**src/rtl/parity_gen_pkg.sv**
```systemverilog
// Shared types and sizes for the parity word generator.
// Optional build macro: PARITY_GEN_ERR_INJ_EN (adds err_inj input).
package parity_gen_pkg;

  localparam int DATA_W  = 4;
  localparam int COUNT_W = 5;
  localparam int GAP_W   = 4;
  localparam int WORDS   = 16;

  typedef enum logic [1:0] {
    IDLE,
    SEND,
    GAP,
    DONE
  } state_t;

  function automatic logic is_last(
    input logic [DATA_W-1:0] data
  );
    return data == DATA_W'(WORDS - 1);
  endfunction

endpackage

```
**src/rtl/parity_gen_calc.sv**
```systemverilog
// Parity bit over a data word; ODD_PARITY selects
// whether data plus parity carries an odd count of ones.
module parity_calc
  import parity_gen_pkg::*;
#(
  parameter int ODD_PARITY = 0
) (
  input  logic [DATA_W-1:0] data,
  output logic              parity
);

  assign parity = (^data) ^ (ODD_PARITY != 0);

endmodule

```
**src/rtl/parity_gen.sv**
```systemverilog
// Sweeps 4-bit words 0..15 with parity to a valid/ready consumer.
// Build macro PARITY_GEN_ERR_INJ_EN adds the err_inj input.
module parity_gen
  import parity_gen_pkg::*;
#(
  parameter int ODD_PARITY = 0,
  parameter int GAP_CYCLES = 2
) (
  input  logic               clk,
  input  logic               rst,
  input  logic               start,
  input  logic               ready,
`ifdef PARITY_GEN_ERR_INJ_EN
  input  logic               err_inj,
`endif
  output logic               a,
  output logic               b,
  output logic               c,
  output logic               d,
  output logic               e,
  output logic               valid,
  output logic               busy,
  output logic               done,
  output logic [COUNT_W-1:0] count
);

  localparam logic [GAP_W-1:0] GAP_LOAD =
    GAP_W'(GAP_CYCLES > 0 ? GAP_CYCLES - 1 : 0);

  state_t             state;
  state_t             state_n;
  logic [DATA_W-1:0]  data;
  logic [DATA_W-1:0]  data_n;
  logic [COUNT_W-1:0] count_n;
  logic [GAP_W-1:0]   gap_cnt;
  logic [GAP_W-1:0]   gap_n;
  logic               send;
  logic               par;
  logic               flip;

  always_ff @(posedge clk) begin
    if (rst) begin
      state   <= IDLE;
      data    <= '0;
      count   <= '0;
      gap_cnt <= '0;
    end else begin
      state   <= state_n;
      data    <= data_n;
      count   <= count_n;
      gap_cnt <= gap_n;
    end
  end

  always_comb begin
    state_n = state;
    data_n  = data;
    count_n = count;
    gap_n   = gap_cnt;
    unique case (state)
      IDLE: begin
        if (start) begin
          state_n = SEND;
          data_n  = '0;
          count_n = '0;
          gap_n   = '0;
        end
      end
      SEND: begin
        if (ready) begin
          count_n = count + 1'b1;
          if (is_last(data)) begin
            state_n = DONE;
          end else begin
            data_n = data + 1'b1;
            if (GAP_CYCLES != 0) begin
              state_n = GAP;
              gap_n   = GAP_LOAD;
            end
          end
        end
      end
      GAP: begin
        // gap_cnt was loaded with GAP_CYCLES-1 on entry
        if (gap_cnt == '0) state_n = SEND;
        else gap_n = gap_cnt - 1'b1;
      end
      DONE: state_n = IDLE;
      default: state_n = IDLE;
    endcase
  end

  parity_calc #(
    .ODD_PARITY(ODD_PARITY)
  ) u_calc (
    .data  (data),
    .parity(par)
  );

`ifdef PARITY_GEN_ERR_INJ_EN
  assign flip = err_inj;
`else
  assign flip = 1'b0;
`endif

  assign send         = state == SEND;
  assign {a, b, c, d} = send ? data : '0;
  assign e            = send & (par ^ flip);
  assign valid        = send;
  assign busy         = state != IDLE;
  assign done         = state == DONE;

endmodule

```
**config.mk**
```make
export PLATFORM = ihp-sg13g2
export DESIGN_NAME = parity_gen
export DESIGN_NICKNAME = d
export VERILOG_FILES = /design/src/rtl/parity_gen_pkg.sv /design/src/rtl/parity_gen_calc.sv /design/src/rtl/parity_gen.sv
export SDC_FILE = /design/constraint.sdc
export NUM_CORES = 1
export LEC_CHECK = 0
export ABC_CLOCK_PERIOD_IN_PS = 900
export BUFFER_PORTS_ARGS = -buffer_cell sg13g2_buf_4
export CORE_AREA = 18 18 81 84
export CTS_BUF_LIST = sg13g2_buf_16
export CTS_CLUSTER_SIZE = 8
export DETAILED_ROUTE_END_ITERATION = 16
export DIE_AREA = 0 0 99 102
export MAX_ROUTING_LAYER = Metal4
export PLACE_DENSITY_LB_ADDON = 0.25
export SETUP_SLACK_MARGIN = 0.15
export SLEW_MARGIN = 15
export SYNTH_ARGS = -nofsm -noshare
export SYNTH_HDL_FRONTEND = slang
export SYNTH_SLANG_ARGS = --single-unit
export TNS_END_PERCENT = 100
```
**constraint.sdc**
```tcl
create_clock -name clk -period 0.9 [get_ports clk]
set_input_delay 0.135 -clock clk [delete_from_list [all_inputs] [get_ports clk]]
set_output_delay 0.135 -clock clk [all_outputs]
set_load 0.005 [all_outputs]
```
**ihp-sg13g2_excerpts/config.mk**
```make
# Some lines of ihp-sg13g2/config.mk
# The design's config.mk overrides what is set with ?=.
export DONT_USE_CELLS += \
sg13g2_lgcp_1 \
sg13g2_sighold \
sg13g2_slgcp_1 \
sg13g2_dfrbp_2
export CORE_MARGIN ?= 17.5
export PLACE_DENSITY ?= 0.65
export MIN_ROUTING_LAYER    ?= Metal2
export MAX_ROUTING_LAYER    ?= Metal5
```
**ihp-sg13g2_excerpts/tech.lef**
```lef
# Some lines of ihp-sg13g2/lef/sg13g2_tech.lef
LAYER Metal2
  TYPE ROUTING ;
  DIRECTION VERTICAL ;
  PITCH 0.48 ;
  WIDTH 0.20 ;
END Metal2
LAYER Metal3
  TYPE ROUTING ;
  DIRECTION HORIZONTAL ;
  PITCH 0.42 ;
  WIDTH 0.20 ;
END Metal3
LAYER Metal4
  TYPE ROUTING ;
  DIRECTION VERTICAL ;
  PITCH 0.48 ;
  WIDTH 0.20 ;
END Metal4
LAYER Metal5
  TYPE ROUTING ;
  DIRECTION HORIZONTAL ;
  PITCH 0.42 ;
  WIDTH 0.20 ;
END Metal5
# Some lines of ihp-sg13g2/lef/sg13g2_stdcell.lef
SITE CoreSite
  CLASS CORE ;
  SIZE 0.48 BY 3.78 ;
END CoreSite
```
**ihp-sg13g2_excerpts/setRC.tcl**
```tcl
# Some lines of ihp-sg13g2/setRC.tcl
# Resistance in kohm and capacitance in pF, per um of wire. Final timing uses extracted values instead.
set_layer_rc -layer Metal2 -resistance 2.53519E-03 -capacitance 1.69121E-04
set_layer_rc -layer Metal3 -resistance 1.54329E-03 -capacitance 1.82832E-04
set_layer_rc -layer Metal4 -resistance 6.31424E-04 -capacitance 1.66454E-04
set_layer_rc -layer Metal5 -resistance 6.84051E-04 -capacitance 8.57431E-05
set_wire_rc -signal -resistance 2.07259E-03 -capacitance 1.73072E-04
set_wire_rc -clock -resistance 2.48603E-03 -capacitance 1.44812E-04
```
**ihp-sg13g2_excerpts/cells.lib**
```liberty
/* Excerpt of the cell library that the flow read, with its values unchanged. Cells: for some kinds
   of gate, the type with the most total area after synthesis of run 1. Some cells of the worst
   setup path after synthesis of run 1 are included. Delay tables are given for some arcs of that
   path, cut to the rows and columns near its slews and loads. Where several tables fit an arc's
   edges, the slowest sets its delay; tables that set no delay on this path are left out. Other
   cells, attributes and tables are omitted. */
/* ihp-sg13g2/lib/sg13g2_stdcell_typ_1p20V_25C.lib */
library (sg13g2_stdcell_typ_1p20V_25C) {
  delay_model : table_lookup;
  capacitive_load_unit (1,pf);
  leakage_power_unit : "1pW";
  time_unit : "1ns";
  voltage_unit : "1V";
  input_threshold_pct_fall : 50;
  input_threshold_pct_rise : 50;
  nom_temperature : 25;
  nom_voltage : 1.2;
  output_threshold_pct_fall : 50;
  output_threshold_pct_rise : 50;
  slew_lower_threshold_pct_fall : 20;
  slew_lower_threshold_pct_rise : 20;
  slew_upper_threshold_pct_fall : 80;
  slew_upper_threshold_pct_rise : 80;
  operating_conditions (sg13g2_stdcell_typ_1p20V_25C) {
    process : 1;
    temperature : 25;
    voltage : 1.2;
  }
  lu_table_template (TIMING_DELAY_7x7ds1) {
    variable_1 : input_net_transition;
    variable_2 : total_output_net_capacitance;
  }
  cell (sg13g2_a21oi_1) {
    area : 9.072;
    cell_leakage_power : 114.477;
    pin (Y) {
      direction : "output";
      function : "!((A1*A2)+B1)";
    }
    pin (A1) {
      direction : "input";
      capacitance : 0.00301392;
    }
    pin (A2) {
      direction : "input";
      capacitance : 0.00304949;
    }
    pin (B1) {
      direction : "input";
      capacitance : 0.00287829;
    }
  }
  cell (sg13g2_a221oi_1) {
    area : 14.5152;
    pin (Y) {
      direction : "output";
      function : "!((A1*A2)+(B1*B2)+C1)";
      timing () {
        related_pin : "A2";
        timing_sense : negative_unate;
        timing_type : combinational;
        when : "(A1 * !B1 * !B2 * !C1)";
        cell_fall (TIMING_DELAY_7x7ds1) {
          index_1 ("0.0186, 0.0966");
          index_2 ("0.001, 0.0234, 0.039");
          values ( \
            "0.0552026, 0.155315, 0.220844", \
            "0.0883934, 0.192661, 0.25844" \
          );
        }
      }
    }
    pin (A1) {
      direction : "input";
      capacitance : 0.00296655;
    }
    pin (A2) {
      direction : "input";
      capacitance : 0.00300247;
    }
    pin (B1) {
      direction : "input";
      capacitance : 0.00292453;
    }
    pin (B2) {
      direction : "input";
      capacitance : 0.00302059;
    }
    pin (C1) {
      direction : "input";
      capacitance : 0.0028559;
    }
  }
  cell (sg13g2_and2_1) {
    area : 9.072;
    cell_leakage_power : 137.61;
    pin (X) {
      direction : "output";
      function : "(A*B)";
    }
    pin (A) {
      direction : "input";
      capacitance : 0.00254256;
    }
    pin (B) {
      direction : "input";
      capacitance : 0.00253612;
    }
  }
  cell (sg13g2_buf_8) {
    area : 23.5872;
    pin (X) {
      direction : "output";
      function : "A";
      timing () {
        related_pin : "A";
        timing_sense : positive_unate;
        timing_type : combinational;
        cell_rise (TIMING_DELAY_7x7ds1) {
          index_1 ("0.0186, 0.0966, 0.174");
          index_2 ("0.001, 0.1872");
          values ( \
            "0.0558704, 0.128711", \
            "0.0936785, 0.167695", \
            "0.118276, 0.194256" \
          );
        }
      }
    }
    pin (A) {
      direction : "input";
      capacitance : 0.00856578;
    }
  }
  cell (sg13g2_dfrbpq_1) {
    area : 48.9888;
    cell_leakage_power : 510.516;
    pin (Q) {
      direction : "output";
      function : "IQ";
      timing () {
        related_pin : "CLK";
        timing_sense : non_unate;
        timing_type : rising_edge;
        cell_rise (TIMING_DELAY_7x7ds1) {
          index_1 ("0.0186, 0.0966");
          index_2 ("0.001, 0.0234");
          values ( \
            "0.156312, 0.221556", \
            "0.193883, 0.259702" \
          );
        }
      }
    }
    pin (CLK) {
      direction : "input";
      capacitance : 0.00276968;
    }
    pin (D) {
      direction : "input";
      capacitance : 0.00141962;
    }
    pin (RESET_B) {
      direction : "input";
      capacitance : 0.00508666;
    }
    ff (IQ,IQN) {
      clear : "RESET_B'";
      clocked_on : "CLK";
      next_state : "D";
    }
  }
  cell (sg13g2_nand4_1) {
    area : 10.8864;
    pin (Y) {
      direction : "output";
      function : "!(A*B*C*D)";
      timing () {
        related_pin : "B";
        timing_sense : negative_unate;
        timing_type : combinational;
        cell_fall (TIMING_DELAY_7x7ds1) {
          index_1 ("0.0186, 0.0966, 0.174");
          index_2 ("0.001, 0.0234");
          values ( \
            "0.0712232, 0.249198", \
            "0.0971045, 0.281225", \
            "0.115536, 0.311595" \
          );
        }
      }
    }
    pin (A) {
      direction : "input";
      capacitance : 0.00287103;
    }
    pin (B) {
      direction : "input";
      capacitance : 0.00301034;
    }
    pin (C) {
      direction : "input";
      capacitance : 0.00302907;
    }
    pin (D) {
      direction : "input";
      capacitance : 0.00299934;
    }
  }
  cell (sg13g2_nor2_1) {
    area : 7.2576;
    cell_leakage_power : 82.9235;
    pin (Y) {
      direction : "output";
      function : "!(A+B)";
    }
    pin (A) {
      direction : "input";
      capacitance : 0.00304068;
    }
    pin (B) {
      direction : "input";
      capacitance : 0.00291906;
    }
  }
  cell (sg13g2_nor3_2) {
    area : 16.3296;
    pin (Y) {
      direction : "output";
      function : "!(A+B+C)";
      timing () {
        related_pin : "C";
        timing_sense : negative_unate;
        timing_type : combinational;
        cell_rise (TIMING_DELAY_7x7ds1) {
          index_1 ("0.0966, 0.174, 0.3294");
          index_2 ("0.001, 0.0468, 0.078");
          values ( \
            "0.0695274, 0.282839, 0.420789", \
            "0.0837911, 0.313448, 0.451341", \
            "0.103388, 0.372808, 0.514885" \
          );
        }
      }
    }
    pin (A) {
      direction : "input";
      capacitance : 0.00575969;
    }
    pin (B) {
      direction : "input";
      capacitance : 0.0057518;
    }
    pin (C) {
      direction : "input";
      capacitance : 0.00557185;
    }
  }
  cell (sg13g2_or2_1) {
    area : 9.072;
    pin (X) {
      direction : "output";
      function : "(A+B)";
      timing () {
        related_pin : "A";
        timing_sense : positive_unate;
        timing_type : combinational;
        cell_rise (TIMING_DELAY_7x7ds1) {
          index_1 ("0.0966, 0.174");
          index_2 ("0.001, 0.0234");
          values ( \
            "0.0935304, 0.160028", \
            "0.117497, 0.184864" \
          );
        }
      }
    }
    pin (A) {
      direction : "input";
      capacitance : 0.00246875;
    }
    pin (B) {
      direction : "input";
      capacitance : 0.00229712;
    }
  }
}
```
# --- Use of the excerpt's cells after synthesis of run 1 ---
synth_cell_usage:
  columns: ["lib_cell", "count", "total_area_um2"]
  rows:
  - ["dfrbpq_1", 15, 734.8]
  - ["a21oi_1", 11, 99.8]
  - ["nor2_1", 12, 87.1]
  - ["and2_1", 9, 81.6]
  - ["a221oi_1", 3, 43.5]
  - ["nand4_1", 3, 32.7]
  - ["buf_8", 1, 23.6]
  - ["nor3_2", 1, 16.3]
  - ["or2_1", 1, 9.1]
  - ["types not in the excerpt (18)", 54, 517.1]
  - ["total", 110, 1645.6]

# --- Slew, load and delay along the worst setup path after synthesis of run 1 ---
# OpenSTA, ideal clock, no wires.
synth_path_start:
  path_kind: "reg-to-reg"
  launch_clk_at_ns: 0.0000
synth_arcs:
  columns: ["lib_cell", "arc", "edges", "input_slew_ns", "output_load_pF", "cell_delay_ns", "t_out_ns"]
  rows:
  - ["dfrbpq_1", "CLK to Q", "rise to rise", 0.0000, 0.0087, 0.1698, 0.1698]
  - ["buf_8", "A to X", "rise to rise", 0.0467, 0.0283, 0.0803, 0.2500]
  - ["nand4_1", "B to Y", "rise to fall", 0.0288, 0.0084, 0.1333, 0.3833]
  - ["nor3_2", "C to Y", "fall to rise", 0.1351, 0.0184, 0.1607, 0.5440]
  - ["or2_1", "A to X", "rise to rise", 0.1621, 0.0030, 0.1200, 0.6639]
  - ["a221oi_1", "A2 to Y", "rise to fall", 0.0286, 0.0014, 0.0614, 0.7253]
synth_capture:
  arrival_ns: 0.7253
  required_time_ns: 0.7685
  path_slack_ns: 0.0431

==> results.json, run 1 <==
{
  "io_pins": 17,
  "r2r_cells": 6,
  "arrival_ns": 0.94,
  "grt_pass1_wl_um": 6110,
  "clock-sinks": 15,
  "drt_pass1_iterations": 4,
  "max_slew_margin_pct": 92.3,
  "overflow": 0,
  "timing.critical_path.to_type": "register",
  "core_area_mm2": 0.00401,
  "final_nets": 187,
  "htree_num_levels": 2,
  "clkPwrFrac_pct": 46.5,
  "layout_common_cells": "buf_8, tiehi, buf_2, buf_1",
  "hold_viol_final": 0,
  "min_period_ns": 0.942,
  "ant_nets": 0,
  "status": "finished with violations",
  "dr_total_vias": 1044,
  "yosysSeqAreaShare_pct": 44.7,
  "fillCellCount": 164,
  "whs_path_depth": 2,
  "drv_fanout": 0,
  "cp-start-kind": "register",
  "layout-drive-gt1-share_pct": 45.7,
  "p_sw_mw": 0.416,
  "numCtsBuffers": 5,
  "final_common_cell": "buf_8",
  "total_power_mw": 2.33,
  "clkTransAtPathRegs_ns": 0.02,
  "hold_ws_ns": 0.143,
  "clk_path_buf_depth": 2,
  "dp_slack_ns": -0.00219,
  "crit_chain": "buf_8 -> buf_1 -> buf_2 -> nand3_1 -> o21ai_1 -> a221oi_1",
  "die_x_um": 99,
  "combPwrFrac_pct": 13.1,
  "final.setup.worst_slack_ns": -0.0424,
  "criticalPathCategory": "reg2reg",
  "maxSlewViolCount": 0,
  "crit_path_top_delay_cell": "dfrbpq_2",
  "r2r-start": "data[2]",
  "drc": 0,
  "fin_crit_sh_pct": 105,
  "r2r_setup_slack_ns": -0.04,
  "ys_ff_latch": 15,
  "tap_cells": 0,
  "wl_um": 4080,
  "syn_area_mm2": 0.00165,
  "tritoncts": "built",
  "portBuffers": 16,
  "p_sw_share_pct": 17.9,
  "reg2reg_to": "data[2]",
  "violations": "setup timing",
  "hold_class": "in2reg",
  "leakage_nw": 103,
  "grt_pass1_vias": 985,
  "netlist_instances": 110,
  "cp_max_fo": 3,
  "hold_buffers": 0,
  "grt_max_degree": 9,
  "rsz0062_at_grt": "yes",
  "powerDensity_mw_per_mm2": 798,
  "fmax_mhz": 1060,
  "peakVddDrop_mv": 15.7,
  "synth_area_per_cell_um2": 15.0,
  "hp-start": "rst",
  "die_h_um": 102,
  "tightest_slew_ns": 0.194,
  "area_delta_synth_final_pct": 77.2,
  "rows": 17,
  "critPathBufInv": 3,
  "synth_cell_type_count": 27,
  "routabilityCongestion": 0.566,
  "cp_top_family": "compound AO/OA/AOI/OAI gates",
  "fin_skew_ns": 0.00151,
  "drt_iter0_markers": 106,
  "holdPathEnd": "count[0]",
  "start_util_pct": 41.0,
  "cts-root-buf": "buf_16",
  "route.metal3.wl_um": 1630,
  "wire_per_inst_um": 22.2,
  "finalSetupViolCount": 10,
  "path_depth": 6,
  "clock_latency_ns": 0.13,
  "viasPerCell": 5.67,
  "num_antenna_cells": 0,
  "grt_use_total_pct": 7.88,
  "ys.warnings.count": 1,
  "p_int_mw": 1.91,
  "seqPwrFrac_pct": 40.4,
  "metal4_length_um": 135,
  "dieArea_mm2": 0.0101,
  "cap_violations": 0,
  "cpPeakStageDelay_ns": 0.19,
  "drt-metal2-wl_um": 2320,
  "required_ns": 0.90,
  "antenna_found_initial": 0,
  "hpwl_um": 2440
}
-- cells in the mapped netlist --
master,number,area share (%)
o21ai_1,8,4.4
nor3_1,6,3.3
nand2_1,6,2.6
a21oi_1,11,6.1
nor2b_2,1,0.77
nand3_1,5,2.8
a221oi_1,3,2.6
nor4_1,1,0.66
nand3b_1,1,0.77
nand2b_1,1,0.55
or2_1,1,0.55
buf_1,1,0.44
nand4_1,3,2.0
tiehi,1,0.44
mux2_1,1,1.1
nor3_2,1,0.99
inv_1,8,2.6
nor2b_1,3,1.7
xor2_1,5,4.4
buf_4,2,1.8
and2_1,9,5.0
or2_2,1,0.66
nor2_1,12,5.3
buf_8,1,1.4
dfrbpq_1,15,45
xnor2_1,2,1.8
a22oi_1,1,0.66
-- cell type report --
| type | instances | area, um^2 | area share [%] |
|---|---|---|---|
| tie | 15 | 109 | 3.73 |
| clock inverter | 3 | 16.3 | 0.560 |
| multi-input combinational | 82 | 925 | 31.7 |
| timing repair buffer | 56 | 829 | 28.4 |
| clock buffer | 5 | 227 | 7.78 |
| inverter | 8 | 61.7 | 2.12 |
| sequential | 15 | 748 | 25.6 |
-- registers in the layout, summed over array words and instances (netlist names) --
name / count
state: 2
count: 5
gap_cnt: 4
data: 4
-- logic make-up after synthesis --
logic type             after synthesis  synth area share [%]
AND/OR/NAND/NOR                     51                  27.6
AO/OA/AOI/OAI                       23                  13.8
flip-flops                          15                  44.7
buffers and inverters               12                  6.28
XOR/XNOR                             7                  6.17
multiplexers                         1                  1.10
other                                1                 0.441
-- power by group through the flow --
stage	Clock (mW)	Sequential, mW	Combinational [mW]
2_1_floorplan	0	0.942	0.110
3_3_place_gp	0	0.942	0.160
3_5_place_dp	0	0.943	0.162
4_1_cts	1.09	0.940	0.228
5_1_grt	1.13	0.943	0.327
6_report	1.08	0.942	0.304
-- through the flow --
step	utilization (%)	TNS, ns	std cells	area, um^2
after floorplan	-	0	124	1760
final	72.7	-0.175	184	2920
after global placement	51.1	0	153	2050
after global routing	72.7	-1.01	184	2920
after CTS	66.8	-0.0278	176	2680
after detailed placement	51.1	-0.00261	153	2050
-- worst max-delay path by stage --
stage	from	endpoint	slack [ns]
floorplan	data[0]	gap_cnt[0]	0.04
global placement	data[2]	gap_cnt[0]	0.01
detailed placement	state[0]	state[0]	-0.002
CTS	data[2]	e	-0.03
global route	data[2]	data[2]	-0.11
finish	data[2]	data[2]	-0.04
-- timing repair --
item                                    CTS  global route
endpoints found under the setup margin   23            23
gates resized for setup                  48            32
pin swaps                                27            22
setup buffers                            15             8
-- layer usage --
metal	vias to the layer above	global-route usage, %	part of all wire [%]
Metal5	-	-	0
Metal4	0	0	3.3
Metal3	36	8.25	40
Metal2	488	15.3	57
Metal1	520	-	-
Note: power is estimated with default switching activity, not from simulation.
==> inputs of run 2 (changes only) <==
- BUFFER_PORTS_ARGS: -buffer_cell sg13g2_buf_4 -> -buffer_cell sg13g2_buf_2
==> results.json, run 2 (synthesized netlist as in run 1, its figures left out) <==
{
  "status": "finished with violations",
  "violations": "setup timing",
  "route.metal3.wl_um": 1630,
  "p_sw_share_pct": 17.5,
  "dieArea_mm2": 0.0101,
  "wl_um": 3750,
  "combPwrFrac_pct": 10.1,
  "peakVddDrop_mv": 8.76,
  "p_sw_mw": 0.394,
  "min_period_ns": 0.979,
  "dpl_cell_area_mm2": 0.00197,
  "arrival_ns": 0.97,
  "layout_common_cells": "buf_2, buf_1, tiehi, buf_8",
  "core_area_mm2": 0.00401,
  "largest_reg_flops": 5,
  "tightest_slew_ns": 0.176,
  "fin_area_mm2": 0.00263,
  "crit_chain": "buf_2 -> buf_1 -> buf_8 -> nand3_1 -> o21ai_1 -> a221oi_1",
  "tap_cells": 0,
  "fillCellCount": 193,
  "start_util_pct": 41.0,
  "drt_pass1_iterations": 4,
  "routabilityCongestion": 0.560,
  "die_h_um": 102,
  "rsz0062_at_grt": "yes",
  "critPathBufInv": 3,
  "cp-start-kind": "register",
  "die_x_um": 99,
  "hold_viol_final": 0,
  "final_nets": 181,
  "ant_nets": 0,
  "final_common_cell": "buf_2",
  "hold_ws_ns": 0.179,
  "drc": 0,
  "clk_path_buf_depth": 2,
  "tritoncts": "built",
  "fin_skew_ns": 0.00153,
  "seqPwrFrac_pct": 41.9,
  "area_delta_synth_final_pct": 59.5,
  "viasPerCell": 5.49,
  "rows": 17,
  "hpwl_um": 2430,
  "finalSetupViolCount": 5,
  "grt_pass1_vias": 975,
  "required_ns": 0.89,
  "cap_violations": 0,
  "fmax_mhz": 1020,
  "regMostFlops": "count",
  "leakage_nw": 111,
  "cp_max_fo": 3,
  "overflow": 0,
  "powerDensity_mw_per_mm2": 857,
  "io_pins": 17,
  "drv_fanout": 0,
  "antenna_found_initial": 0,
  "cpPeakStageDelay_ns": 0.18,
  "num_antenna_cells": 0,
  "drt-metal2-wl_um": 1960,
  "clkTransAtPathRegs_ns": 0.02,
  "cp_top_family": "compound AO/OA/AOI/OAI gates",
  "metal4_length_um": 160,
  "total_power_mw": 2.25,
  "clock_latency_ns": 0.13,
  "layout-drive-gt1-share_pct": 39.3,
  "crit_path_top_delay_cell": "dfrbpq_1",
  "clock-sinks": 15,
  "grt_use_total_pct": 7.57,
  "drt_iter0_markers": 65,
  "largestRegisters": "count: 5 flops, data: 4 flops, gap_cnt: 4 flops",
  "p_int_mw": 1.86,
  "fin_crit_sh_pct": 109,
  "hold_class": "in2reg",
  "clkPwrFrac_pct": 48.0,
  "max_slew_margin_pct": 93.0,
  "maxSlewViolCount": 0,
  "dr_total_vias": 978,
  "wire_per_inst_um": 21.1,
  "cts-root-buf": "buf_16",
  "htree_num_levels": 2,
  "final.setup.worst_slack_ns": -0.0793,
  "criticalPathCategory": "reg2reg",
  "timing.critical_path.to_type": "register",
  "grt_max_degree": 9,
  "hold_buffers": 0,
  "grt_pass1_wl_um": 5840,
  "numCtsBuffers": 5,
  "portBuffers": 16
}
run 2: changes by cell type in the layout (fill, tap and decap cells not counted), sizes merged:
cell / before / now
buf: 61 / 55
run 2: layout make-up:
class	instances	area, um^2	area share [%]
inverter	8	54.4	2.07
timing repair buffer	50	568	21.6
multi-input combinational	82	905	34.5
clock buffer	5	227	8.64
sequential	15	746	28.4
clock inverter	3	16.3	0.622
tie	15	109	4.15
run 2: power groups by stage:
| stage | Combinational (mW) | Sequential (mW) | Clock (mW) |
|---|---|---|---|
| global route | 0.249 | 0.945 | 1.14 |
| global placement | 0.147 | 0.943 | 0 |
| floorplan | 0.110 | 0.942 | 0 |
| CTS | 0.196 | 0.942 | 1.09 |
| finish | 0.227 | 0.944 | 1.08 |
| detailed placement | 0.148 | 0.944 | 0 |
run 2: metal layers:
layer,vias up,part of all wire (%),track usage [%]
Metal2,438,52,13.7
Metal1,512,-,-
Metal3,28,44,8.58
Metal4,0,4.3,0.188
Metal5,-,0,-
run 2: per-stage QoR:
stage | instances | setup WS [ns] | TNS [ns] | util [%]
floorplan | 124 | 0.0438 | 0 | -
global placement | 154 | -0.0116 | -0.0173 | 49.1
detailed placement | 154 | -0.0254 | -0.0464 | 49.1
CTS | 171 | -0.0190 | -0.0219 | 61.6
global route | 178 | -0.135 | -0.787 | 65.5
finish | 178 | -0.0793 | -0.145 | 65.5
run 2: what timing repair did:
action,CTS,global route
pin swaps,19,17
setup endpoints to repair,23,23
setup buffers,9,7
resized for setup,31,21
run 2: final timing paths:
kind	startpoint	to	slack (ns)	cells after the start
worst max-delay path	data[2]	data[2]	-0.08	6
worst min-delay path	rst	state[1]	0.18	2
worst max register to register	data[2]	data[2]	-0.08	6
worst min register to register	gap_cnt[3]	gap_cnt[2]	0.31	2
run 2: worst reg2reg max path: cells and delay by family (launching register included):
kind / cells / stage delay (ns)
flops: 1 / 0.18
buf+inv: 3 / 0.25
simple gates: 1 / 0.15
compound gates: 2 / 0.27
==> inputs of run 3 (changes only) <==
- ABC_CLOCK_PERIOD_IN_PS: 900 -> 1220
- SETUP_SLACK_MARGIN: 0.15 -> 0.2
- clock period: 0.9 -> 1.22 ns (I/O delays scaled with it)
==> results.json, run 3 (synthesized netlist as in run 1, its figures left out) <==
{
  "holdPathEnd": "count[0]",
  "reg2reg_to": "data[1]",
  "hold_viol_final": 0,
  "maxSlewViolCount": 0,
  "fmax_mhz": 1020,
  "core_area_mm2": 0.00401,
  "rows": 17,
  "hpwl_um": 2380,
  "antenna_found_initial": 0,
  "num_antenna_cells": 0,
  "r2r-start": "state[0]",
  "timing.critical_path.to_type": "primary output",
  "wire_per_inst_um": 21.6,
  "criticalPathCategory": "reg2out",
  "powerDensity_mw_per_mm2": 728,
  "fin_skew_ns": 0.00201,
  "peakVddDrop_mv": 2.86,
  "clock-sinks": 15,
  "largestRegisters": "count: 5 flops, data: 4 flops, gap_cnt: 4 flops",
  "viasPerCell": 5.75,
  "layout-drive-gt1-share_pct": 20.5,
  "drt_pass1_iterations": 4,
  "rsz0062_at_grt": "yes",
  "r2r_setup_slack_ns": 0.25,
  "overflow": 0,
  "drc": 0,
  "wl_um": 3260,
  "final_nets": 156,
  "layout_common_cells": "buf_2, tiehi, dfrbpq_1, nor2_1, a21oi_1",
  "htree_num_levels": 2,
  "r2r_cells": 4,
  "die_x_um": 99,
  "tritoncts": "built",
  "portBuffers": 16,
  "ant_nets": 0,
  "cts-root-buf": "buf_16",
  "dieArea_mm2": 0.0101,
  "whs_path_depth": 2,
  "clk_path_buf_depth": 2,
  "leakage_nw": 125,
  "min_period_ns": 0.981,
  "clock_latency_ns": 0.13,
  "status": "finished clean",
  "arrival_ns": 0.80,
  "clkTransAtPathRegs_ns": 0.02,
  "regMostFlops": "count",
  "tightest_slew_ns": 0.261,
  "total_power_mw": 1.58,
  "regArea_um2": 737,
  "area_delta_synth_final_pct": 32.3,
  "max_slew_margin_pct": 89.6,
  "dr_total_vias": 868,
  "cp_max_fo": 8,
  "numCtsBuffers": 5,
  "hp-start": "rst",
  "die_h_um": 102,
  "cp-start-kind": "register",
  "grt_use_total_pct": 6.68,
  "final_common_cell": "buf_2",
  "tap_cells": 0,
  "routabilityCongestion": 0.560,
  "drv_fanout": 0,
  "hold_class": "in2reg",
  "fillCellCount": 247,
  "grt_max_degree": 9,
  "cap_violations": 0,
  "multiInputGateArea_um2": 809,
  "io_pins": 17,
  "start_util_pct": 41.0,
  "required_ns": 1.04,
  "setup_tns_ns": 0,
  "largest_reg_flops": 5,
  "fin_crit_sh_pct": 80.4,
  "drt_iter0_markers": 116,
  "grt_pass1_wl_um": 5190,
  "finalSetupViolCount": 0,
  "grt_pass1_vias": 855
}
==> run 3: changes by cell type in the layout (fill, tap and decap cells not counted), sizes merged <==
cell  previous run  this run
inv             11         9
buf             55        30
==> run 3: worst max-delay path, stage by stage (launching register included) <==
cell and delay, ns:
dfrbpq_1 0.20, buf_8 0.10, xnor2_1 0.09, xnor2_1 0.11, and2_1 0.10, buf_2 0.07
==> run 3: worst max-delay path by stage <==
stage                         from    endpoint  slack (ns)
final                      data[0]           e        0.24
after global routing      state[0]     data[1]        0.18
after CTS                  data[0]           e        0.21
after detailed placement  state[1]     data[1]        0.23
after global placement    state[1]     data[1]        0.23
after floorplan            data[0]  gap_cnt[0]        0.36
==> run 3: layout make-up <==
type	count	area share [%]
tie	15	5.00
inverter	8	2.00
clock buffer	5	10.4
sequential	15	33.8
clock inverter	1	0.250
multi-input combinational	82	37.2
timing repair buffer	25	11.3
==> run 3: per-stage QoR <==
| step | hold WS, ns | setup slack (ns) | cells | cell area, um^2 | util, % |
|---|---|---|---|---|---|
| after detailed placement | 0.312 | 0.232 | 142 | 1880 | 46.8 |
| after global routing | 0.202 | 0.176 | 151 | 2180 | 54.3 |
| after global placement | 0.305 | 0.231 | 142 | 1880 | 46.8 |
| final | 0.191 | 0.239 | 151 | 2180 | 54.3 |
| after floorplan | 0.279 | 0.363 | 124 | 1750 | - |
| after CTS | 0.188 | 0.207 | 148 | 2120 | 52.8 |
==> run 3: power by group <==
group	total, mW	internal [mW]	switching, mW
logic	0.106	0.0437	0.0626
registers	0.696	0.684	0.0129
clock network	0.782	0.597	0.185
total	1.58	1.32	0.260
==> run 3: timing repair <==
action | in CTS | in global routing
pin swaps | 0 | 2
endpoints found under the setup margin | 2 | 10
hold buffers | 0 | 0
setup buffers | 0 | 3
gates resized for setup | 3 | 6
cloned | 0 | 0
==> run 3: per-layer routing <==
layer   track usage (%)  wire (um)
Metal4                0        144
Metal3             6.76       1320
Metal5                -          0
Metal2             13.3       1800
